The PDK used here is ASAP7 with modified .lib files: the timing, capacitance and power values were changed, while the .lef, .gds and wire RC files are unchanged. All results below are for the modified .lib, and differ from what the original PDK gives.

<file path="src/rtl/taiko_pkg.sv">
// Shared types for the note-chart sequencer: run states, tick phases and the
// per-note slot record used by the scroll table and the scheduler.
package taiko_pkg;

  typedef enum logic [1:0] {
    ST_IDLE  = 2'b00,
    ST_PLAY  = 2'b01,
    ST_DRAIN = 2'b10,
    ST_DONE  = 2'b11
  } state_t;

  typedef enum logic [1:0] {
    PH_WAIT  = 2'b00,
    PH_FETCH = 2'b01,
    PH_SPAWN = 2'b10,
    PH_DRAW  = 2'b11
  } phase_t;

  typedef struct packed {
    logic       active;
    logic [7:0] x;
    logic [2:0] color;
  } slot_t;

  localparam logic [2:0] COLOR_NONE = 3'd0;

endpackage

</file>
<file path="src/rtl/note_slot_table.sv">
// Fixed pool of scrolling notes: moves/retires all notes on a beat, allocates
// the lowest free entry for a new note and exposes one entry to the scanner.
module note_slot_table
  import taiko_pkg::*;
#(
  parameter int         SLOTS   = 4,
  parameter logic [7:0] X_START = 8'd159,
  parameter logic [7:0] X_HIT   = 8'd16,
  parameter logic [7:0] STEP    = 8'd4,
  parameter int         IW      = $clog2(SLOTS + 1),
  parameter int         CW      = $clog2(SLOTS + 1)
) (
  input  logic          clk,
  input  logic          rst_n,
  input  logic          clear,
  input  logic          move,
  input  logic          spawn,
  input  logic [2:0]    spawn_color,
  input  logic [IW-1:0] rd_idx,
  output slot_t         rd_slot,
  output logic [CW-1:0] retire_cnt,
  output logic          any_survivor,
  output logic          has_free
);

  // Retire test happens before the subtract, so x can never wrap below zero.
  localparam logic [7:0] X_RETIRE = X_HIT + STEP;

  slot_t         slots [SLOTS];
  logic [IW-1:0] free_idx;

  always_comb begin
    retire_cnt   = '0;
    any_survivor = 1'b0;
    has_free     = 1'b0;
    free_idx     = '0;
    rd_slot      = '0;
    for (int i = SLOTS - 1; i >= 0; i--) begin
      if (!slots[i].active) begin
        has_free = 1'b1;
        free_idx = IW'(i);
      end
    end
    for (int i = 0; i < SLOTS; i++) begin
      if (slots[i].active) begin
        if (slots[i].x < X_RETIRE) retire_cnt = retire_cnt + CW'(1);
        else any_survivor = 1'b1;
      end
      if (rd_idx == IW'(i)) rd_slot = slots[i];
    end
  end

  always_ff @(posedge clk or negedge rst_n) begin
    if (!rst_n) begin
      for (int i = 0; i < SLOTS; i++) slots[i] <= '0;
    end else if (clear) begin
      for (int i = 0; i < SLOTS; i++) slots[i] <= '0;
    end else begin
      for (int i = 0; i < SLOTS; i++) begin
        if (move && slots[i].active) begin
          if (slots[i].x < X_RETIRE) slots[i] <= '0;
          else slots[i].x <= slots[i].x - STEP;
        end
        if (spawn && has_free && free_idx == IW'(i)) begin
          slots[i] <= '{active: 1'b1, x: X_START, color: spawn_color};
        end
      end
    end
  end

endmodule

</file>
<file path="src/rtl/note_scheduler.sv">
// Beat-driven sequencer: on each tick moves the notes, fetches and spawns the
// next chart entry, then hands every live note to the drawing stage by req/ack.
module note_scheduler
  import taiko_pkg::*;
#(
  parameter int         BEATS   = 160,
  parameter int         SLOTS   = 4,
  parameter logic [7:0] X_START = 8'd159,
  parameter logic [7:0] X_HIT   = 8'd16,
  parameter logic [7:0] STEP    = 8'd4
) (
  input  logic       CLOCK_50,
  input  logic       resetn,
  input  logic       start,
  input  logic       tick,
  output logic [7:0] chart_addr,
  input  logic [2:0] chart_data,
  output logic       draw_req,
  input  logic       draw_ack,
  output logic [7:0] draw_x,
  output logic [2:0] draw_color,
  output logic [7:0] beat,
  output logic [1:0] state,
  output logic       expired,
  output logic       overflow,
  output logic       tick_lost
);

  localparam int IW = $clog2(SLOTS + 1);
  localparam int CW = $clog2(SLOTS + 1);
  localparam int EW = CW + 1;

  state_t        st, st_n;
  phase_t        ph, ph_n;
  logic [7:0]    beat_n, addr_n, x_n;
  logic [2:0]    col_n;
  logic [IW-1:0] idx, idx_n;
  logic          req_n, pending, pend_n, ovf_n, lost_n;
  logic [EW-1:0] exp_cnt, exp_n;
  logic          tbl_clear, tbl_move, tbl_spawn;
  slot_t         rd_slot;
  logic [CW-1:0] retire_cnt;
  logic          any_survivor, has_free;

  note_slot_table #(
    .SLOTS(SLOTS), .X_START(X_START), .X_HIT(X_HIT), .STEP(STEP), .IW(IW), .CW(CW)
  ) u_table (
    .clk          (CLOCK_50),
    .rst_n        (resetn),
    .clear        (tbl_clear),
    .move         (tbl_move),
    .spawn        (tbl_spawn),
    .spawn_color  (chart_data),
    .rd_idx       (idx),
    .rd_slot      (rd_slot),
    .retire_cnt   (retire_cnt),
    .any_survivor (any_survivor),
    .has_free     (has_free)
  );

  assign state   = st;
  // Retirements queue up so several at once become back-to-back pulses.
  assign expired = (exp_cnt != '0);

  always_comb begin
    st_n      = st;
    ph_n      = ph;
    beat_n    = beat;
    addr_n    = chart_addr;
    idx_n     = idx;
    req_n     = draw_req;
    x_n       = draw_x;
    col_n     = draw_color;
    pend_n    = pending;
    exp_n     = exp_cnt;
    ovf_n     = 1'b0;
    lost_n    = 1'b0;
    tbl_clear = 1'b0;
    tbl_move  = 1'b0;
    tbl_spawn = 1'b0;
    if (exp_cnt != '0) exp_n = exp_cnt - EW'(1);

    case (st)
      ST_IDLE, ST_DONE: begin
        if (start) begin
          st_n      = ST_PLAY;
          ph_n      = PH_WAIT;
          beat_n    = 8'd0;
          idx_n     = '0;
          req_n     = 1'b0;
          pend_n    = 1'b0;
          tbl_clear = 1'b1;
        end
      end
      default: begin
        if (ph != PH_WAIT && tick) begin
          if (pending) lost_n = 1'b1;
          else pend_n = 1'b1;
        end
        case (ph)
          PH_WAIT: begin
            if (tick || pending) begin
              tbl_move = 1'b1;
              exp_n    = exp_n + EW'(retire_cnt);
              pend_n   = tick && pending;
              idx_n    = '0;
              if (st == ST_PLAY && beat != 8'(BEATS - 1)) begin
                addr_n = beat;
                beat_n = beat + 8'd1;
                ph_n   = PH_FETCH;
              end else if (st == ST_PLAY) begin
                st_n = ST_DRAIN;
                ph_n = PH_DRAW;
              end else if (!any_survivor) begin
                st_n = ST_DONE;
              end else begin
                ph_n = PH_DRAW;
              end
            end
          end
          PH_FETCH: ph_n = PH_SPAWN;
          PH_SPAWN: begin
            if (chart_data != COLOR_NONE) begin
              if (has_free) tbl_spawn = 1'b1;
              else ovf_n = 1'b1;
            end
            ph_n = PH_DRAW;
          end
          default: begin
            // A request drops for at least one cycle before the next one rises.
            if (draw_req) begin
              if (draw_ack) begin
                req_n = 1'b0;
                idx_n = idx + IW'(1);
              end
            end else if (idx == IW'(SLOTS)) begin
              ph_n = PH_WAIT;
            end else if (rd_slot.active) begin
              req_n = 1'b1;
              x_n   = rd_slot.x;
              col_n = rd_slot.color;
            end else begin
              idx_n = idx + IW'(1);
            end
          end
        endcase
      end
    endcase
  end

  always_ff @(posedge CLOCK_50 or negedge resetn) begin
    if (!resetn) begin
      st         <= ST_IDLE;
      ph         <= PH_WAIT;
      beat       <= 8'd0;
      chart_addr <= 8'd0;
      idx        <= '0;
      draw_req   <= 1'b0;
      draw_x     <= 8'd0;
      draw_color <= 3'd0;
      pending    <= 1'b0;
      exp_cnt    <= '0;
      overflow   <= 1'b0;
      tick_lost  <= 1'b0;
    end else begin
      st         <= st_n;
      ph         <= ph_n;
      beat       <= beat_n;
      chart_addr <= addr_n;
      idx        <= idx_n;
      draw_req   <= req_n;
      draw_x     <= x_n;
      draw_color <= col_n;
      pending    <= pend_n;
      exp_cnt    <= exp_n;
      overflow   <= ovf_n;
      tick_lost  <= lost_n;
    end
  end

endmodule

</file>
<file path="config.mk">
export PLATFORM = asap7
export DESIGN_NAME = note_scheduler
export DESIGN_NICKNAME = d
export VERILOG_FILES = /design/src/rtl/taiko_pkg.sv /design/src/rtl/note_slot_table.sv /design/src/rtl/note_scheduler.sv
export SDC_FILE = /design/constraint.sdc
export NUM_CORES = 1
export LEC_CHECK = 0
export BUFFER_PORTS_ARGS = -buffer_cell BUFx2_ASAP7_75t_R
export CAP_MARGIN = 10
export CORE_MARGIN = 0.75
export CORE_UTILIZATION = 50
export CORNER = WC
export DETAILED_ROUTE_END_ITERATION = 8
export PLACE_DENSITY = 0.81
export SETUP_SLACK_MARGIN = 10.0
export SLEW_MARGIN = 20
export SYNTH_ARGS = -nofsm -noshare
export SYNTH_HDL_FRONTEND = slang
export SYNTH_SLANG_ARGS = --single-unit
export WC_NLDM_LIB_FILES = /design/modified/asap7sc7p5t_AO_RVT_SS_nldm_211120.lib /design/modified/asap7sc7p5t_INVBUF_RVT_SS_nldm_220122.lib /design/modified/asap7sc7p5t_OA_RVT_SS_nldm_211120.lib /design/modified/asap7sc7p5t_SIMPLE_RVT_SS_nldm_211120.lib /design/modified/asap7sc7p5t_SEQ_RVT_SS_nldm_220123.lib
</file>
<file path="constraint.sdc">
# times in ps, capacitances in fF
create_clock -name CLOCK_50 -period 1092 [get_ports CLOCK_50]
set_input_delay 109.2 -clock CLOCK_50 [delete_from_list [all_inputs] [get_ports CLOCK_50]]
set_output_delay 109.2 -clock CLOCK_50 [all_outputs]
set_load 1 [all_outputs]
</file>
<file path="asap7_excerpts/config.mk">
# Excerpt of asap7/config.mk
# A value set with ?= is a default, which the design's own settings replace.
export DONT_USE_CELLS          = *x1p*_ASAP7* *xp*_ASAP7*
export DONT_USE_CELLS          += SDF* ICG*
export MIN_ROUTING_LAYER       ?= M2
export MIN_CLK_ROUTING_LAYER   ?= M4
export MAX_ROUTING_LAYER       ?= M7
</file>
<file path="asap7_excerpts/tech.lef">
# Excerpt of asap7/lef/asap7_tech_1x_201209.lef
LAYER M2
  TYPE ROUTING ;
  DIRECTION HORIZONTAL ;
  WIDTH 0.018 ;
  PITCH 0.045 0.036 ;
END M2
LAYER M3
  TYPE ROUTING ;
  DIRECTION VERTICAL ;
  PITCH 0.036 ;
  WIDTH 0.018 ;
END M3
LAYER M4
  TYPE ROUTING ;
  DIRECTION HORIZONTAL ;
  PITCH 0.048 ;
  WIDTH 0.024 ;
END M4
LAYER M5
  TYPE ROUTING ;
  DIRECTION VERTICAL ;
  PITCH 0.048 ;
  WIDTH 0.024 ;
END M5
LAYER M6
  TYPE ROUTING ;
  DIRECTION HORIZONTAL ;
  PITCH 0.064 ;
  WIDTH 0.032 ;
END M6
LAYER M7
  TYPE ROUTING ;
  DIRECTION VERTICAL ;
  PITCH 0.064 ;
  WIDTH 0.032 ;
  TYPE ROUTING ;
  DIRECTION VERTICAL ;
END M7
# Excerpt of asap7/lef/asap7sc7p5t_28_R_1x_220121a.lef
SITE asap7sc7p5t
  CLASS CORE ;
  SIZE 0.054 BY 0.270 ;
END asap7sc7p5t
</file>
<file path="asap7_excerpts/setRC.tcl">
# Excerpt of asap7/setRC.tcl
# kohm/um and fF/um, for estimates until the routed wires are extracted.
set_layer_rc -layer M2 -resistance 4.62311E-02 -capacitance 1.84542E-01
set_layer_rc -layer M3 -resistance 3.63251E-02 -capacitance 1.53955E-01
set_layer_rc -layer M4 -resistance 2.03083E-02 -capacitance 1.89434E-01
set_layer_rc -layer M5 -resistance 1.93005E-02 -capacitance 1.71593E-01
set_layer_rc -layer M6 -resistance 1.18619E-02 -capacitance 1.76146E-01
set_layer_rc -layer M7 -resistance 1.25311E-02 -capacitance 1.47030E-01
set_wire_rc -signal -resistance 3.23151E-02 -capacitance 1.73323E-01
set_wire_rc -clock -resistance 5.13971E-02 -capacitance 1.44549E-01
</file>
<file path="asap7_excerpts/modified/cells.lib">
/* Modified .lib (not the original ASAP7 values) */
/* An excerpt, not the whole library; the values are the modified ones that the flow read. Cells:
   for some kinds of gate, the type with the most total area after synthesis of the first run. It
   also covers part of the worst setup path after layout of the first run. Delay tables are given
   for some arcs of that path, cut to the rows and columns near its slews and loads. Of an arc's
   conditions, only those that set its delay on the path are kept. Further tables are examples, with
   their first few index points only. All files have the units and conditions of the first.
   Everything else is left out. */
/* /design/modified/asap7sc7p5t_AO_RVT_SS_nldm_211120.lib (modified) */
library (asap7sc7p5t_AO_RVT_SS_nldm_211120) {
  delay_model : table_lookup;
  capacitive_load_unit (1,ff);
  leakage_power_unit : "1pW";
  time_unit : "1ps";
  voltage_unit : "1V";
  nom_voltage : 0.63;
  lu_table_template (delay_template_7x7_x1) {
    variable_1 : input_net_transition;
    variable_2 : total_output_net_capacitance;
  }
  power_lut_template (power_template_7x7_x1) {
    variable_1 : input_transition_time;
    variable_2 : total_output_net_capacitance;
  }
  cell (AO21x1_ASAP7_75t_R) {
    area : 0.08748;
    leakage_power () {
      value : 1962.55;
    }
    pin (Y) {
      direction : output;
      function : "(A1 * A2) + (B)";
      timing () {
        related_pin : "A1";
        timing_sense : positive_unate;
        timing_type : combinational;
        cell_rise (delay_template_7x7_x1) {
          index_1 ("5, 10");
          index_2 ("0.72, 1.44, 2.88");
          values ( \
            "25.7569, 31.2378, 41.3358", \
            "27.075, 32.5591, 42.6556" \
          );
        }
      }
      internal_power () {
        related_pin : "B";
        when : "(!A1 * !A2)";
        rise_power (power_template_7x7_x1) {
          index_1 ("5, 10");
          index_2 ("0.72, 1.44, 2.88");
          values ( \
            "0.108163, 0.111712, 0.114423", \
            "0.10503, 0.108716, 0.111684" \
          );
        }
      }
    }
    pin (A1) {
      direction : input;
      capacitance : 0.540231;
      rise_capacitance : 0.540231;
      fall_capacitance : 0.532413;
    }
    pin (A2) {
      direction : input;
      capacitance : 0.554665;
      rise_capacitance : 0.554415;
      fall_capacitance : 0.554665;
    }
    pin (B) {
      direction : input;
      capacitance : 0.555598;
      rise_capacitance : 0.551608;
      fall_capacitance : 0.555598;
    }
  }
}
/* /design/modified/asap7sc7p5t_INVBUF_RVT_SS_nldm_220122.lib (modified) */
library (asap7sc7p5t_INVBUF_RVT_SS_nldm_211120) {
  lu_table_template (delay_template_7x7_x1) {
    variable_1 : input_net_transition;
    variable_2 : total_output_net_capacitance;
  }
  power_lut_template (power_template_7x7_x1) {
    variable_1 : input_transition_time;
    variable_2 : total_output_net_capacitance;
  }
  cell (BUFx2_ASAP7_75t_R) {
    area : 0.0729;
    leakage_power () {
      value : 2112.21;
    }
    pin (Y) {
      direction : output;
      function : "A";
      timing () {
        related_pin : "A";
        timing_sense : positive_unate;
        timing_type : combinational;
        cell_rise (delay_template_7x7_x1) {
          index_1 ("5, 10");
          index_2 ("1.44, 2.88");
          values ( \
            "21.2342, 25.8432", \
            "22.8847, 27.5143" \
          );
        }
      }
    }
    pin (A) {
      direction : input;
      capacitance : 0.62806;
      rise_capacitance : 0.62806;
      fall_capacitance : 0.627905;
    }
  }
  cell (INVx1_ASAP7_75t_R) {
    area : 0.04374;
    leakage_power () {
      value : 1195.1;
    }
    pin (Y) {
      direction : output;
      function : "!A";
      timing () {
        related_pin : "A";
        timing_sense : negative_unate;
        timing_type : combinational;
        cell_rise (delay_template_7x7_x1) {
          index_1 ("10, 20, 40, 80, 160");
          index_2 ("0.72, 1.44, 2.88, 5.76");
          values ( \
            "11.0032, 15.4396, 24.1496, 41.4546", \
            "14.2974, 18.8271, 27.5567, 44.8412", \
            "18.9576, 25.2166, 34.6915, 52.026", \
            "25.1261, 33.8414, 46.9286, 66.3062", \
            "32.9096, 44.9893, 63.2757, 90.4476" \
          );
        }
      }
      internal_power () {
        related_pin : "A";
        rise_power (power_template_7x7_x1) {
          index_1 ("5, 10");
          index_2 ("0.72, 1.44, 2.88");
          values ( \
            "0.0795791, 0.0808076, 0.0816809", \
            "0.0773042, 0.0790553, 0.0800847" \
          );
        }
      }
    }
    pin (A) {
      direction : input;
      capacitance : 0.64243;
      rise_capacitance : 0.64243;
      fall_capacitance : 0.641704;
    }
  }
}
/* /design/modified/asap7sc7p5t_OA_RVT_SS_nldm_211120.lib (modified) */
library (asap7sc7p5t_OA_RVT_SS_nldm_211120) {
  lu_table_template (delay_template_7x7_x1) {
    variable_1 : input_net_transition;
    variable_2 : total_output_net_capacitance;
  }
  cell (OA21x2_ASAP7_75t_R) {
    area : 0.10206;
    leakage_power () {
      value : 4741.79;
    }
    pin (Y) {
      direction : output;
      function : "(A1 * B) + (A2 * B)";
      timing () {
        related_pin : "B";
        timing_sense : positive_unate;
        timing_type : combinational;
        when : "(A1 * !A2)";
        cell_rise (delay_template_7x7_x1) {
          index_1 ("40, 80");
          index_2 ("1.44, 2.88");
          values ( \
            "45.4119, 51.955", \
            "54.739, 61.4729" \
          );
        }
      }
    }
    pin (A1) {
      direction : input;
      capacitance : 0.636126;
      rise_capacitance : 0.63033;
      fall_capacitance : 0.636126;
    }
    pin (A2) {
      direction : input;
      capacitance : 0.673226;
      rise_capacitance : 0.673226;
      fall_capacitance : 0.67226;
    }
    pin (B) {
      direction : input;
      capacitance : 0.659194;
      rise_capacitance : 0.659194;
      fall_capacitance : 0.651678;
    }
  }
}
/* /design/modified/asap7sc7p5t_SIMPLE_RVT_SS_nldm_211120.lib (modified) */
library (asap7sc7p5t_SIMPLE_RVT_SS_nldm_211120) {
  lu_table_template (delay_template_7x7_x1) {
    variable_1 : input_net_transition;
    variable_2 : total_output_net_capacitance;
  }
  cell (AND3x1_ASAP7_75t_R) {
    area : 0.08748;
    leakage_power () {
      value : 2578.34;
    }
    pin (Y) {
      direction : output;
      function : "(A * B * C)";
      timing () {
        related_pin : "A";
        timing_sense : positive_unate;
        timing_type : combinational;
        cell_rise (delay_template_7x7_x1) {
          index_1 ("80, 160");
          index_2 ("1.44, 2.88");
          values ( \
            "80.1717, 94.9005", \
            "98.5233, 113.54" \
          );
        }
      }
    }
    pin (A) {
      direction : input;
      capacitance : 0.576101;
      rise_capacitance : 0.574398;
      fall_capacitance : 0.576101;
    }
    pin (B) {
      direction : input;
      capacitance : 0.53669;
      rise_capacitance : 0.53669;
      fall_capacitance : 0.527083;
    }
    pin (C) {
      direction : input;
      capacitance : 0.53586;
      rise_capacitance : 0.53586;
      fall_capacitance : 0.524397;
    }
  }
  cell (FAx1_ASAP7_75t_R) {
    area : 0.20412;
    leakage_power () {
      value : 4339.85;
    }
    pin (CON) {
      direction : output;
      function : "(!A * !B) + (!A * !CI) + (!B * !CI)";
      timing () {
        related_pin : "B";
        timing_sense : negative_unate;
        timing_type : combinational;
        when : "(A * !CI)";
        cell_fall (delay_template_7x7_x1) {
          index_1 ("20, 40");
          index_2 ("0.72, 1.44");
          values ( \
            "26.0907, 32.4451", \
            "32.5016, 38.9377" \
          );
        }
      }
    }
    pin (SN) {
      direction : output;
      function : "(A * B * !CI) + (A * !B * CI) + (!A * B * CI) + (!A * !B * !CI)";
    }
    pin (A) {
      direction : input;
      capacitance : 2.42124;
      rise_capacitance : 2.42124;
      fall_capacitance : 2.41649;
    }
    pin (B) {
      direction : input;
      capacitance : 2.64927;
      rise_capacitance : 2.6478;
      fall_capacitance : 2.64927;
    }
    pin (CI) {
      direction : input;
      capacitance : 2.01038;
      rise_capacitance : 2.00376;
      fall_capacitance : 2.01038;
    }
  }
  cell (NAND2x1_ASAP7_75t_R) {
    area : 0.08748;
    leakage_power () {
      value : 1856.22;
    }
    pin (Y) {
      direction : output;
      function : "(!A) + (!B)";
      timing () {
        related_pin : "A";
        timing_sense : negative_unate;
        timing_type : combinational;
        cell_fall (delay_template_7x7_x1) {
          index_1 ("20, 40");
          index_2 ("0.72, 1.44, 2.88");
          values ( \
            "20.2621, 24.9867, 33.819", \
            "25.2903, 30.9527, 40.9988" \
          );
        }
      }
    }
    pin (A) {
      direction : input;
      capacitance : 0.980393;
      rise_capacitance : 0.980393;
      fall_capacitance : 0.945965;
    }
    pin (B) {
      direction : input;
      capacitance : 0.979911;
      rise_capacitance : 0.979813;
      fall_capacitance : 0.979911;
    }
  }
  cell (NOR2x1_ASAP7_75t_R) {
    area : 0.08748;
    leakage_power () {
      value : 1420.16;
    }
    pin (Y) {
      direction : output;
      function : "(!A * !B)";
      timing () {
        related_pin : "A";
        timing_sense : negative_unate;
        timing_type : combinational;
        cell_rise (delay_template_7x7_x1) {
          index_1 ("5, 10");
          index_2 ("0.72, 1.44");
          values ( \
            "14.363, 19.1526", \
            "16.0441, 20.8692" \
          );
        }
      }
    }
    pin (A) {
      direction : input;
      capacitance : 1.09064;
      rise_capacitance : 1.05919;
      fall_capacitance : 1.09064;
    }
    pin (B) {
      direction : input;
      capacitance : 1.10856;
      rise_capacitance : 1.10856;
      fall_capacitance : 1.10656;
    }
  }
  cell (OR3x1_ASAP7_75t_R) {
    area : 0.08748;
    leakage_power () {
      value : 1225.77;
    }
    pin (Y) {
      direction : output;
      function : "(A) + (B) + (C)";
      timing () {
        related_pin : "A";
        timing_sense : positive_unate;
        timing_type : combinational;
        cell_rise (delay_template_7x7_x1) {
          index_1 ("5, 10");
          index_2 ("0.72, 1.44");
          values ( \
            "27.7212, 34.7439", \
            "30.2342, 37.2915" \
          );
        }
      }
    }
    pin (A) {
      direction : input;
      capacitance : 0.637048;
      rise_capacitance : 0.637048;
      fall_capacitance : 0.636189;
    }
    pin (B) {
      direction : input;
      capacitance : 0.592647;
      rise_capacitance : 0.584998;
      fall_capacitance : 0.592647;
    }
    pin (C) {
      direction : input;
      capacitance : 0.593252;
      rise_capacitance : 0.582888;
      fall_capacitance : 0.593252;
    }
  }
  cell (TIEHIx1_ASAP7_75t_R) {
    area : 0.04374;
    leakage_power () {
      value : 1.81692;
    }
    pin (H) {
      direction : output;
      function : "1";
    }
  }
  cell (XNOR2x2_ASAP7_75t_R) {
    area : 0.16038;
    leakage_power () {
      value : 3214.36;
    }
    pin (Y) {
      direction : output;
      function : "(A * B) + (!A * !B)";
    }
    pin (A) {
      direction : input;
      capacitance : 1.21796;
      rise_capacitance : 1.21686;
      fall_capacitance : 1.21796;
    }
    pin (B) {
      direction : input;
      capacitance : 1.15937;
      rise_capacitance : 1.15937;
      fall_capacitance : 1.04442;
    }
  }
  cell (XOR2x2_ASAP7_75t_R) {
    area : 0.16038;
    pin (Y) {
      direction : output;
      function : "(A * !B) + (!A * B)";
      timing () {
        related_pin : "B";
        timing_sense : negative_unate;
        timing_type : combinational;
        when : "A";
        cell_rise (delay_template_7x7_x1) {
          index_1 ("40, 80");
          index_2 ("1.44, 2.88");
          values ( \
            "55.1386, 60.6279", \
            "64.251, 69.7264" \
          );
        }
      }
    }
    pin (A) {
      direction : input;
      capacitance : 1.14379;
      rise_capacitance : 1.05773;
      fall_capacitance : 1.14379;
    }
    pin (B) {
      direction : input;
      capacitance : 1.21656;
      rise_capacitance : 1.21656;
      fall_capacitance : 1.20576;
    }
  }
}
/* /design/modified/asap7sc7p5t_SEQ_RVT_SS_nldm_220123.lib (modified) */
library (asap7sc7p5t_SEQ_RVT_SS_nldm_220123) {
  lu_table_template (delay_template_7x7) {
    variable_1 : input_net_transition;
    variable_2 : total_output_net_capacitance;
  }
  power_lut_template (passive_power_template_7x1) {
    variable_1 : input_transition_time;
  }
  cell (DFFASRHQNx1_ASAP7_75t_R) {
    area : 0.37908;
    leakage_power () {
      value : 3924.3;
    }
    pin (QN) {
      direction : output;
      function : "IQN";
      timing () {
        related_pin : "CLK";
        timing_sense : non_unate;
        timing_type : rising_edge;
        cell_fall (delay_template_7x7) {
          index_1 ("20, 40");
          index_2 ("2.88, 5.76, 11.52");
          values ( \
            "102.867, 122.179, 152.9", \
            "109.366, 128.665, 159.419" \
          );
        }
      }
    }
    pin (CLK) {
      direction : input;
      capacitance : 0.494739;
      rise_capacitance : 0.494739;
      fall_capacitance : 0.494071;
      internal_power () {
        when : "(!D * !RESETN * !SETN * !QN)";
        rise_power (passive_power_template_7x1) {
          index_1 ("5, 10, 20");
          values ( \
            "0.233495, 0.231766, 0.229027" \
          );
        }
      }
    }
    pin (D) {
      direction : input;
      capacitance : 0.601705;
      rise_capacitance : 0.601705;
      fall_capacitance : 0.59473;
    }
    pin (RESETN) {
      direction : input;
      capacitance : 0.802588;
      rise_capacitance : 0.802588;
      fall_capacitance : 0.799215;
    }
    pin (SETN) {
      direction : input;
      capacitance : 1.17011;
      rise_capacitance : 1.17011;
      fall_capacitance : 1.16953;
    }
    ff (IQN,IQNN) {
      clear : "!SETN";
      clocked_on : "CLK";
      next_state : "!D";
      preset : "!RESETN";
    }
  }
}
</file>
Results with the modified .lib:
Word level (Yosys, flattened, before mapping)
Index checks and enable logic that the tools add are counted.
{"block": "word_totals", "reg_bits": 90, "output_inout_bits": 33}
{"block": "classes", "add_sub_neg": 11, "n_lt_le_gt_ge": 4, "n_eq_ne": 23, "n_mux": 109, "n_bitwise": 4, "n_reduce_logical": 46}
{"cell": "2-to-1 mux 12 bit", "count": 12}
{"cell": "2-to-1 mux 8 bit", "count": 9}
{"cell": "2-to-1 mux 3 bit", "count": 18}
{"cell": "2-to-1 mux 48 bit", "count": 1}
{"cell": "2-to-1 mux 1 bit", "count": 44}
{"cell": "2-to-1 mux 2 bit", "count": 19}
{"cell": "< comparator 8 x 5 -> 1 bit (second input constant)", "count": 4}
{"cell": "subtractor 8 x 3 -> 8 bit (second input constant)", "count": 4}
{"cell": "nonzero test 3 bit", "count": 9}
{"cell": "2-to-1 mux 4 bit", "count": 4}
{"cell": "AND reduction 5 bit", "count": 3}
{"cell": "adder 3 x 1 -> 3 bit (second input constant)", "count": 4}
{"cell": "logical AND 1 bit", "count": 12}
{"cell": "AND reduction 2 bit", "count": 5}
{"cell": "adder 8 x 1 -> 8 bit (second input constant)", "count": 1}
{"cell": "== test 2 bit (second input constant)", "count": 4}
{"cell": "inequality test 4 x 2 -> 1 bit (second input constant)", "count": 2}
{"cell": "inequality test 8 bit (second input constant)", "count": 1}
{"cell": "AND reduction 4 bit", "count": 2}
{"cell": "nonzero test 2 bit", "count": 4}
{"cell": "== test 2 x 1 -> 1 bit (second input constant)", "count": 3}
{"cell": "== test 3 x 2 -> 1 bit (second input constant)", "count": 2}
{"cell": "logical NOT 3 bit", "count": 2}
{"cell": "inequality test 2 x 1 -> 1 bit (second input constant)", "count": 3}
{"cell": "other kinds (20)", "count": 25}

Longest topological paths before layout
Gate-level depths: netlist of the first run.
{"block": "depth", "depth_word": 16, "depth_mapped": 12}

Cells and area by module
From an unflattened synthesis of the first run, not the netlist that was laid out.
{"block": "hier_totals", "cells_unflattened": 526, "area_unflattened_um2": 72.813}
{"module": "note_slot_table", "n_inst": 1, "cells_per_inst": 265, "area_per_inst_um2": 37.441, "seq_area_each_um2": 15.163}
{"module": "note_scheduler", "n_inst": 1, "cells_per_inst": 261, "area_per_inst_um2": 35.371, "seq_area_each_um2": 15.921}

Least setup slack after synthesis of the first run
OpenSTA, ideal clock, no wires.
{"block": "synth_path", "path_type": "flip-flop to flip-flop", "start": "register u_table.slots[33] in the netlist's numbering", "end": "register exp_cnt[2]", "setup_time_ps": 33.1, "t_arrival_ps": 696.4, "required_time_ps": 1058.9, "slack_ps": 362.5, "path_stages_with_launch": 12, "path_buffers": 0, "period_less_slack_ps": 729.5, "path_cell_list": "DFFASRHQNx1 AND3x1 AND3x1 FAx1 INVx1 NAND2x1 XOR2x2 FAx1 INVx1 FAx1 NAND2x1 OA21x2"}
{"block": "synth_via", "elab_chain_len": 13}
{"item": "start, declared", "line": "note_slot_table.sv:29", "source": "slot_t slots [SLOTS];"}
{"item": "start signal, assigned by index", "line": "note_slot_table.sv:65", "source": "slots[i] <= '{active: 1'b1, x: X_START, color: spawn_color};"}
{"item": "< comparator 8 x 5 -> 1 bit *", "line": "note_slot_table.sv:46", "source": "if (slots[i].x < X_RETIRE) retire_cnt = retire_cnt + CW'(1);"}
{"item": "2-to-1 mux 3 bit *", "line": "note_slot_table.sv:46"}
{"item": "2-to-1 mux 3 bit *", "line": "note_slot_table.sv:45", "source": "if (slots[i].active) begin"}
{"item": "adder 3 x 1 -> 3 bit", "line": "note_slot_table.sv:46"}
{"item": "2-to-1 mux 3 bit", "line": "note_slot_table.sv:46"}
{"item": "2-to-1 mux 3 bit *", "line": "note_slot_table.sv:45"}
{"item": "adder 3 x 1 -> 3 bit", "line": "note_slot_table.sv:46"}
{"item": "2-to-1 mux 3 bit", "line": "note_slot_table.sv:46"}
{"item": "2-to-1 mux 3 bit *", "line": "note_slot_table.sv:45"}
{"item": "adder 4 x 3 -> 4 bit *", "line": "note_scheduler.sv:104", "source": "exp_n = exp_n + EW'(retire_cnt);"}
{"item": "2-to-1 mux 4 bit *", "line": "note_scheduler.sv:102", "source": "if (tick || pending) begin"}
{"item": "2-to-1 mux 4 bit *", "line": "note_scheduler.sv:100", "source": "case (ph)"}
{"item": "2-to-1 mux 4 bit *", "line": "note_scheduler.sv:83", "source": "case (st)"}
{"item": "named net exp_n[2]", "line": "note_scheduler.sv:39", "source": "logic [EW-1:0] exp_cnt, exp_n;"}
{"item": "end signal, assigned", "line": "note_scheduler.sv:175", "source": "exp_cnt <= exp_n;"}
{"item": "end, declared", "line": "note_scheduler.sv:39"}
Mark *: on every way through the listed nets, which the timed path passes. The rest lies on a longest branch.
A chain may end at the register's enable or synchronous reset.

Worst setup path after layout of the first run
{"block": "layout_path", "start": "register u_table.slots[27] in the netlist's numbering", "end": "register exp_cnt[2]"}
Same word-level chain as after synthesis.

The excerpt's cells in the synthesized netlist of the first run
{"lib_cell": "DFFASRHQNx1", "count": 81, "area_um2": 30.705}
{"lib_cell": "AO21x1", "count": 50, "area_um2": 4.374}
{"lib_cell": "INVx1", "count": 76, "area_um2": 3.324}
{"lib_cell": "NAND2x1", "count": 38, "area_um2": 3.324}
{"lib_cell": "OA21x2", "count": 29, "area_um2": 2.960}
{"lib_cell": "AND3x1", "count": 29, "area_um2": 2.537}
{"lib_cell": "NOR2x1", "count": 20, "area_um2": 1.750}
{"lib_cell": "BUFx2", "count": 19, "area_um2": 1.385}
{"lib_cell": "OR3x1", "count": 15, "area_um2": 1.312}
{"lib_cell": "XNOR2x2", "count": 5, "area_um2": 0.802}
{"lib_cell": "FAx1", "count": 3, "area_um2": 0.612}
{"lib_cell": "XOR2x2", "count": 3, "area_um2": 0.481}
{"lib_cell": "TIEHIx1", "count": 1, "area_um2": 0.044}
{"lib_cell": "types not in the excerpt (29)", "count": 153, "area_um2": 18.633}
{"lib_cell": "total", "count": 522, "area_um2": 72.244}

Worst setup path after layout of the first run, arc by arc
With extracted wires. A load is pins plus wire; the timer also models wire resistance, so a delay can differ from the table's value at that load.
{"block": "layout_launch", "path_type": "flip-flop to flip-flop", "launch_clock_arrival_ps": 82.2}
{"lib_cell": "DFFASRHQNx1", "arc": "CLK to QN", "edge_in_out": "rise to fall", "input_wire_delay_ps": 0.0, "in_slew_ps": 31.9, "fanout": 11, "output_load_fF": 9.27, "arc_delay_ps": 144.3}
{"lib_cell": "INVx1", "arc": "A to Y", "edge_in_out": "fall to rise", "input_wire_delay_ps": 0.7, "in_slew_ps": 118.1, "fanout": 8, "output_load_fF": 5.19, "arc_delay_ps": 73.1}
{"lib_cell": "AND3x1", "arc": "A to Y", "edge_in_out": "rise to rise", "input_wire_delay_ps": 0.4, "in_slew_ps": 96.2, "fanout": 1, "output_load_fF": 2.75, "arc_delay_ps": 97.3}
{"lib_cell": "FAx1", "arc": "B to SN", "edge_in_out": "rise to fall", "input_wire_delay_ps": 0.2, "in_slew_ps": 69.9, "fanout": 2, "output_load_fF": 2.04, "arc_delay_ps": 111.5}
{"lib_cell": "INVx1", "arc": "A to Y", "edge_in_out": "fall to rise", "input_wire_delay_ps": 0.2, "in_slew_ps": 98.4, "fanout": 1, "output_load_fF": 1.05, "arc_delay_ps": 31.3}
{"lib_cell": "NAND2x1", "arc": "A to Y", "edge_in_out": "rise to fall", "input_wire_delay_ps": 0.1, "in_slew_ps": 38.1, "fanout": 2, "output_load_fF": 2.54, "arc_delay_ps": 37.9}
{"lib_cell": "XOR2x2", "arc": "B to Y", "edge_in_out": "fall to rise", "input_wire_delay_ps": 0.2, "in_slew_ps": 56.4, "fanout": 1, "output_load_fF": 2.83, "arc_delay_ps": 64.1}
{"lib_cell": "FAx1", "arc": "B to CON", "edge_in_out": "rise to fall", "input_wire_delay_ps": 0.2, "in_slew_ps": 28.4, "fanout": 1, "output_load_fF": 0.72, "arc_delay_ps": 28.8}
{"lib_cell": "INVx1", "arc": "A to Y", "edge_in_out": "fall to rise", "input_wire_delay_ps": 0.0, "in_slew_ps": 39.2, "fanout": 1, "output_load_fF": 2.05, "arc_delay_ps": 28.9}
{"lib_cell": "FAx1", "arc": "CI to SN", "edge_in_out": "rise to fall", "input_wire_delay_ps": 0.1, "in_slew_ps": 36.8, "fanout": 1, "output_load_fF": 1.06, "arc_delay_ps": 72.2}
{"lib_cell": "NAND2x1", "arc": "A to Y", "edge_in_out": "fall to rise", "input_wire_delay_ps": 0.1, "in_slew_ps": 55.4, "fanout": 1, "output_load_fF": 0.72, "arc_delay_ps": 42.3}
{"lib_cell": "OA21x2", "arc": "B to Y", "edge_in_out": "rise to rise", "input_wire_delay_ps": 0.1, "in_slew_ps": 45.4, "fanout": 1, "output_load_fF": 0.69, "arc_delay_ps": 43.2}
{"block": "layout_path_end", "t_arrival_ps": 859.4, "required_time_ps": 1148.8, "slack_ps": 289.4}

Results with the modified .lib:
==> flow_metrics.tcl, run 1 <==
set metrics [dict create \
    status "finished, final reports clean" \
    num_io_pins 41 \
    start_util 0.507 \
    yosys.area_share.simple 0.205 \
    ctsResizeCount 0 \
    finalHoldViolations 0 \
    cap_violations 0 \
    grt_util_m3 0.216 \
    antenna_left 0 \
    num_antenna_cells 0 \
    final_area_sq_um 81.6 \
    hold_class "input pin to asynchronous set/reset pin" \
    wl_m3_um 774 \
    vdd_drop_max_mv 1.46 \
    ys_warn_count 1 \
    hold_ws_ps 43.2 \
    gr-usage-all-layers 0.102 \
    leakage_nw 1070 \
    slew_headroom 0.276 \
    place_area_sq_um 79.7 \
    wl_per_cell_um 2.05 \
    synthFlopType "DFFASRHQNx1" \
    postSynthAreaPerCell_sq_um 0.138 \
    fillers 730 \
    dieArea_sq_um 183 \
    maxSlewViolCount 0 \
    grtUsagem2 0.233 \
    place_hpwl_um 1110 \
    power_density_nw_per_um2 4640 \
    synthCells 522 \
    cts_tree "built" \
    crit_path_start_kind "register" \
    worstPathMaxFanout 11 \
    dieHeight_um 13.5 \
    wirelength_um 1500 \
    clk_pin_slew_worst_paths_ps 35 \
    worstMarginPinSlew_ps 232 \
    finClkSkew_ps 6.19 \
    critPathKind "register to register" \
    slowest_stage "DFFASRHQNx1" \
    yosysUniqueCellTypes 42 \
    htree_levels 3 \
    synth_compound_area_frac 0.268 \
    drt_iter0_drc 155 \
    cts-buffers-inserted 9 \
    crit_chain "INVx1 -> AND3x1 -> FAx1 -> INVx1 -> NAND2x1 -> XOR2x2 -> FAx1 -> INVx1 -> FAx1 -> NAND2x1 -> OA21x2" \
    rows 44 \
    grt_max_degree 44 \
    netlist_area_sq_um 72.2 \
    r2r_slack_ps 289 \
    layout-drive-gt1-share 0.239 \
    synth_common_cells "DFFASRHQNx1 (81), INVx1 (76), AO21x1 (50), NAND2x1 (38)" \
    synth_comb_area_leader "compound AO/OA/AOI/OAI gates" \
    grt_pass1_vias 4902 \
    grt_pass1_wl_um 2360 \
    post-synth-top-count-cell "DFFASRHQNx1" \
    cts_setup_buffers 0 \
    viasPerCell 7.56 \
    clock_latency_ps 84 \
    cts_root_buf "BUFx4" \
    synth_fa_ha_area_frac 0.0103 \
    grt_setup_unrepaired "no" \
    fin_crit_ps 803 \
    clockBufferDepth 2 \
    route.m4.wl_um 197 \
    cpPeakStageDelay_ps 144 \
    fin_tns_setup_ps 0 \
    clock.fmax_mhz 1250 \
    wl_m2_um 491 \
    synthTopCellsByArea "DFFASRHQNx1 (43%), AO21x1 (6.1%), INVx1 (4.6%), NAND2x1 (4.6%), OA21x2 (4.1%)" \
    setup_viol_count_final 0 \
    synth.yosys.seq_area_share 0.425 \
    syn2layout_area_growth_pct 13.0 \
    fin_crit_sh 0.735 \
    async_flop_share 1.00 \
    grt_overflow 0 \
    use_m4 0.0217 \
    ys_ff_latch 81 \
    globalplace.congestion 0.582 \
    holdBufCountCts 0 \
    worstPathRequired_ps 1149 \
    fin_nets 649 \
    end_kind "register" \
    core_area_sq_um 142 \
    num_vias 5510 \
    drt_pass1_iterations 4 \
    cp.arrival_ps 859 \
    port_buffers 40 \
    numClockSinks 81 \
    route.detailed.drc 0 \
    synth_top_area_share 0.425 \
    top_usage_layer "M2" \
    yosysTopAreaCell "DFFASRHQNx1" \
    die_w_um 13.5 \
    synth_xor_area_frac 0.0178 \
]
[cells in the final DEF, fill, tap and decap left out, types with 3 or more instances in the layout]
cell type	n
OR3x1	15
AO221x1	9
AOI211x1	3
TIEHIx1	81
INVx1	76
OAI21x1	14
OR4x1	7
NAND2x1	38
BUFx4	9
OR2x2	5
AND3x1	29
AND2x2	23
BUFx2	45
DFFASRHQNx1	81
AO21x1	50
OR5x1	3
XNOR2x2	5
OA211x2	6
NOR2x1	20
AOI21x1	11
AO22x1	12
AND4x1	13
OA33x2	4
OAI22x1	5
FAx1	3
XOR2x2	3
OA21x2	29
AND5x1	3
OA22x2	8
AO32x1	10
[cell families after synthesis]
kind of cell | Yosys count
compound gates | 168
xor+xnor | 8
fa+ha+maj | 4
flops | 81
other cells | 1
buf+inv | 99
simple gates | 161
[per-stage QoR]
| step | power, mW | utilization | instances | setup slack, ps |
|---|---|---|---|---|
| after floorplan | 0.305 | - | 602 | 362 |
| after global placement | 0.329 | 0.560 | 713 | 315 |
| after detailed placement | 0.332 | 0.560 | 713 | 290 |
| after CTS | 0.377 | 0.571 | 727 | 288 |
| after global routing | 0.390 | 0.573 | 729 | 251 |
| final | 0.379 | 0.573 | 729 | 289 |
[critical path: cells and delay by family (launching register included)]
kind,cells,cell delay (ps)
AND/OR/NAND/NOR,3,177
buffers and inverters,3,133
adder cells (fa/ha/maj),3,212
AO/OA/AOI/OAI,1,43
flip-flops,1,144
XOR/XNOR,1,64
[where the power goes]
| group | internal (mW) | total (mW) | switching [mW] | leakage [nW] |
|---|---|---|---|---|
| sequential | 0.102 | 0.132 | 0.0301 | 190 |
| combinational | 0.106 | 0.201 | 0.0942 | 850 |
| clock | 0.0208 | 0.0456 | 0.0248 | 30.3 |
[layer usage]
layer / up-vias / share of wire
M1: 1983 / -
M2: 3070 / 0.33
M3: 414 / 0.52
M4: 43 / 0.13
M5: 0 / 0.022
M6: 0 / 0
M7: - / 0
[final cells by class]
type | instances | area [sq um] | share of cell area
multi-input combinational | 341 | 36.2 | 0.444
sequential | 81 | 30.7 | 0.376
timing repair buffer | 47 | 3.65 | 0.0447
tie | 81 | 3.54 | 0.0434
inverter | 77 | 3.38 | 0.0415
tap | 88 | 2.57 | 0.0314
clock buffer | 12 | 1.37 | 0.0168
clock inverter | 2 | 0.160 | 0.00197
[worst paths after layout]
path	start	end	depth (start not counted)
setup / recovery	u_table.slots[27]	exp_cnt[2]	11
hold / removal	resetn	chart_addr[3]	1
setup reg to reg	u_table.slots[27]	exp_cnt[2]	11
hold reg to reg	draw_color[2]	draw_color[2]	1
max in group asynchronous	resetn	u_table.slots[2]	4
min in group CLOCK_50	tick	tick_lost	2
[flip-flops by register name (all words and copies together), names as in the netlist]
name and cells:
overflow 1, draw_x 7, beat 8, draw_req 1, tick_lost 1, draw_color 3
chart_addr 8, u_table.slots 40, exp_cnt 4, pending 1, state 2, ph 2
idx 3
Note: power is estimated with default switching activity, not from simulation.
==> inputs of run 2 (changes only) <==
PLACE_DENSITY = 0.84   (was 0.81)
clock period = 665 ps   (was 1092 ps; I/O delays follow)
Results with the modified .lib:
==> flow_metrics.tcl, run 2 (synthesis results as in run 1) <==
set metrics [dict create \
    htree_levels 3 \
    multi_input_area_sq_um 36.6 \
    clk_pin_slew_worst_paths_ps 38 \
    layout-drive-gt1-share 0.299 \
    num_io_pins 41 \
    grt_util_m3 0.218 \
    port_buffers 40 \
    sw_frac_of_total 0.387 \
    wirelength_um 1530 \
    fin_crit_ps 691 \
    pwr-share-comb 0.572 \
    clkPwrFrac 0.126 \
    drt_pass1_iterations 4 \
    start_util 0.507 \
    leakage_nw 1160 \
    fin_nets 692 \
    largest_reg_flops 40 \
    num_antenna_cells 0 \
    cap_violations 0 \
    worstPathRequired_ps 721 \
    rows 44 \
    status "finished with violations" \
    grt_pass1_vias 5134 \
    final_util 0.599 \
    p_sw_mw 0.255 \
    cts_root_buf "BUFx4" \
    cp.arrival_ps 747 \
    syn2layout_area_growth_pct 18.0 \
    drt_iter0_drc 176 \
    ff2ff_path_depth 11 \
    hold_class "input pin to asynchronous set/reset pin" \
    clock.fmax_mhz 1450 \
    worstMarginPinSlew_ps 247 \
    setup_viol_count_final 1 \
    cts-buffers-inserted 9 \
    grt_pass1_wl_um 2440 \
    globalplace.congestion 0.610 \
    final_area_sq_um 85.3 \
    maxSlewViolCount 0 \
    route.detailed.drc 0 \
    fin_crit_sh 1.04 \
    startpoint "u_table.slots[44]" \
    stdcell_count 774 \
    pwr-share-seq 0.302 \
    slew_headroom 0.229 \
    place_hpwl_um 1170 \
    final_common_cell "BUFx2" \
    fillers 680 \
    vdd_drop_max_mv 2.50 \
    finClkSkew_ps 6.99 \
    fin_tns_setup_ps -25.9 \
    gr-usage-all-layers 0.105 \
    dieArea_sq_um 183 \
    critPathKind "register to register" \
    r2r_slack_ps -26 \
    r2r-end "exp_cnt[2]" \
    core_area_sq_um 142 \
    antenna_left 0 \
    clockBufferDepth 2 \
    end_kind "register" \
    slowest_stage "DFFASRHQNx1" \
    grt_max_degree 46 \
    cp_common_cell "FAx1" \
    violations "setup timing" \
    most-common-layout-cells "BUFx2 (88), DFFASRHQNx1 (81), TIEHIx1 (81)" \
    top_usage_layer "M2" \
    power_density_nw_per_um2 7720 \
    use_m4 0.0231 \
    fin_ws_ps -25.9 \
    finalHoldViolations 0 \
    register_area_sq_um 30.7 \
    grtUsagem2 0.238 \
    num_vias 5675 \
    endpoint "exp_cnt[2]" \
    numClockSinks 81 \
    cpPeakStageDelay_ps 94 \
    clock_latency_ps 85 \
    dieHeight_um 13.5 \
    worstPathMaxFanout 3 \
    hold_ws_ps 7.19 \
    largest_register "u_table.slots" \
    reg_top3 "u_table.slots: 40 flops, beat: 8 flops, chart_addr: 8 flops" \
    wl_per_cell_um 1.98 \
    grt_setup_unrepaired "yes" \
    cts_tree "built" \
    place_area_sq_um 83.2 \
    die_w_um 13.5 \
    crit_chain "AND3x2 -> AND3x4 -> FAx1 -> BUFx3 -> XNOR2x2 -> AND3x2 -> FAx1 -> INVx1 -> FAx1 -> NAND2x1 -> OA21x2" \
    place_inst 756 \
    internal_power_mw 0.403 \
    grt_overflow 0 \
    viasPerCell 7.33 \
    crit_path_start_kind "register" \
    reg2reg_from "u_table.slots[44]" \
]
## run 2: cell count changes in the layout (fill, tap and decap cells not counted)
cell,previous run,this run
INVx4,1,2
AND3x1,29,22
AND3x2,1,5
BUFx2,45,88
BUFx6f,1,0
BUFx3,1,3
AND3x4,0,3
## run 2: power groups by stage
| stage | Clock [mW] | Sequential [mW] | Combinational, mW |
|---|---|---|---|
| 6_report | 0.0831 | 0.199 | 0.376 |
| 3_5_place_dp | 0 | 0.201 | 0.372 |
| 5_1_grt | 0.0867 | 0.201 | 0.390 |
| 2_1_floorplan | 0 | 0.203 | 0.299 |
| 3_3_place_gp | 0 | 0.200 | 0.366 |
| 4_1_cts | 0.0834 | 0.198 | 0.374 |
## run 2: layout make-up
| type | count | share of cell area |
|---|---|---|
| multi-input cells | 341 | 0.430 |
| flip-flops and latches | 81 | 0.360 |
| repair buffers | 90 | 0.0775 |
| tie cells | 81 | 0.0416 |
| inverters | 77 | 0.0397 |
| well taps | 88 | 0.0301 |
| clock buffers | 13 | 0.0185 |
| clock inverters | 3 | 0.00291 |
## run 2: how the worst min path moves through the flow
stage,end,slack [ps],startpoint
6_report,chart_addr[1],7,resetn
3_3_place_gp,draw_color[2],84,draw_color[2]
2_1_floorplan,beat[0],40,resetn
5_1_grt,chart_addr[5],7,resetn
4_1_cts,chart_addr[5],11,resetn
3_5_place_dp,draw_color[0],83,draw_color[0]
## run 2: per-layer routing
layer | share of wire | wire length, um
M7 | 0 | 0
M6 | 0 | 0
M5 | 0.030 | 46
M4 | 0.13 | 193
M3 | 0.52 | 797
M2 | 0.32 | 493
## run 2: critical path, delay by kind of cell, from the launching register on
| family | cells | cell delay (ps) |
|---|---|---|
| flip-flops | 1 | 94 |
| buffers and inverters | 2 | 65 |
| AO/OA/AOI/OAI | 1 | 42 |
| AND/OR/NAND/NOR | 4 | 231 |
| XOR/XNOR | 1 | 42 |
| adder cells (fa/ha/maj) | 3 | 188 |
## run 2: stage by stage
step                      setup WS, ps  total power [mW]
after detailed placement         -37.8             0.573
final                            -25.9             0.658
after global routing             -47.5             0.678
after floorplan                  -44.0             0.502
after global placement           -22.7             0.567
after CTS                        -32.4             0.656
## run 2: timing repair
action / 4_1_cts / 5_1_grt
resized for setup: 3 / 0
endpoints found under the hold margin: 0 / 0
setup endpoints to repair: 2 / 2
setup buffers: 1 / 1
hold buffers: 0 / 0
pin swaps: 2 / 2
==> inputs of run 3 (changes only) <==
CORE_MARGIN = 1   (was 0.75)
Results with the modified .lib:
==> flow_metrics.tcl, run 3 (synthesis results as in run 1) <==
set metrics [dict create \
    maxSlewViolCount 0 \
    finalHoldViolations 0 \
    grt_pass1_vias 5270 \
    ff2ff_path_depth 11 \
    most-common-layout-cells "BUFx2 (94), DFFASRHQNx1 (81), TIEHIx1 (81)" \
    htree_levels 3 \
    reg_top3 "u_table.slots: 40 flops, beat: 8 flops, chart_addr: 8 flops" \
    num_vias 5677 \
    fin_crit_sh 1.03 \
    route.m4.wl_um 201 \
    layout-drive-gt1-share 0.307 \
    hold_class "input pin to asynchronous set/reset pin" \
    stdcell_count 779 \
    clockBufferDepth 2 \
    die_w_um 14.0 \
    leakage_nw 1170 \
    dieHeight_um 14.0 \
    globalplace.congestion 0.602 \
    gr-usage-all-layers 0.0997 \
    fin_ws_ps -23.0 \
    worstMarginPinSlew_ps 232 \
    endpoint "exp_cnt[2]" \
    worstPathRequired_ps 722 \
    finClkSkew_ps 7.99 \
    worstPathMaxFanout 2 \
    grt_setup_unrepaired "yes" \
    clock.fmax_mhz 1450 \
    port_buffers 40 \
    dieArea_sq_um 197 \
    hold_ws_ps 4.74 \
    status "finished with violations" \
    antenna_left 0 \
    cts_tree "built" \
    final_common_cell "BUFx2" \
    clk_pin_slew_worst_paths_ps 37 \
    numClockSinks 81 \
    setup_viol_count_final 1 \
    holdBufCountCts 0 \
    violations "setup timing" \
    dpl_worst_slack_ps -45.5 \
    num_antenna_cells 0 \
    route.detailed.drc 0 \
    viasPerCell 7.29 \
    core_area_sq_um 142 \
    grt_pass1_wl_um 2520 \
    power_density_nw_per_um2 7610 \
    rows 44 \
    grt_max_degree 48 \
    end_kind "register" \
    place_inst 755 \
    num_io_pins 41 \
    final_util 0.600 \
    fin_crit_ps 688 \
    slew_headroom 0.275 \
    largest_reg_flops 40 \
    cts_root_buf "BUFx4" \
    fillers 684 \
    startpoint "u_table.slots[44]" \
    drt_iter0_drc 187 \
    reg2reg_from "u_table.slots[44]" \
    clock_latency_ps 86 \
    largest_register "u_table.slots" \
    r2r-end "exp_cnt[2]" \
    fin_tns_setup_ps -23.0 \
    r2r_slack_ps -23 \
    cap_violations 0 \
    grt_overflow 0 \
    place_hpwl_um 1190 \
    critPathKind "register to register" \
    syn2layout_area_growth_pct 18.2 \
    vdd_drop_max_mv 2.48 \
    start_util 0.507 \
    wirelength_um 1570 \
    fin_nets 697 \
    wl_m3_um 825 \
    wl_m2_um 483 \
    cts-buffers-inserted 9 \
    wl_per_cell_um 2.02 \
    drt_pass1_iterations 4 \
    crit_path_start_kind "register" \
    cp.arrival_ps 745 \
]
==> run 3: worst min path at each step <==
stage	start	endpoint	slack, ps
floorplan	resetn	beat[0]	40
global placement	draw_color[2]	draw_color[2]	84
detailed placement	draw_color[2]	draw_color[2]	85
CTS	resetn	chart_addr[0]	11
global route	resetn	chart_addr[0]	8
finish	resetn	chart_addr[0]	5
==> run 3: what timing repair did <==
| action | 4_1_cts | 5_1_grt |
|---|---|---|
| resized for setup | 4 | 1 |
| setup buffers | 2 | 6 |
| setup endpoints to repair | 2 | 3 |
| pin swaps | 4 | 4 |
| gates cloned | 0 | 0 |
==> run 3: metal layers <==
layer,up-vias,global-route usage,part of all wire
M7,-,0,0
M6,0,0,0
M5,0,0.0310,0.038
M4,65,0.0238,0.13
M3,460,0.213,0.53
M2,3071,0.217,0.31
M1,2081,-,-
==> run 3: stage by stage <==
step	area (sq um)	total power, mW
finish	85.4	0.650
global route	85.4	0.671
CTS	85.0	0.644
detailed placement	83.1	0.570
global placement	83.1	0.563
floorplan	76.0	0.502
==> run 3: cell type report <==
cell class / instances / area [sq um] / share of cell area
multi-input combinational: 341 / 36.7 / 0.429
sequential: 81 / 30.7 / 0.360
timing repair buffer: 95 / 6.97 / 0.0816
tie: 81 / 3.54 / 0.0415
inverter: 77 / 3.38 / 0.0396
tap: 88 / 2.57 / 0.0300
clock buffer: 12 / 1.24 / 0.0145
clock inverter: 4 / 0.335 / 0.00393
==> run 3: report_power, final <==
| part | internal (mW) | switching (mW) | leakage [nW] |
|---|---|---|---|
| clock | 0.0309 | 0.0430 | 31.4 |
| combinational | 0.194 | 0.182 | 950 |
| sequential | 0.168 | 0.0308 | 190 |
| total | 0.393 | 0.256 | 1170 |
==> run 3: critical path, cell delays in order, from the launching register on <==
cell	delay (ps)
DFFASRHQNx1	95
AND3x2	57
AND3x4	65
FAx1	78
BUFx3	34
XNOR2x2	41
AND3x2	67
FAx1	32
INVx1	31
FAx1	77
NAND2x1	38
OA21x2	44
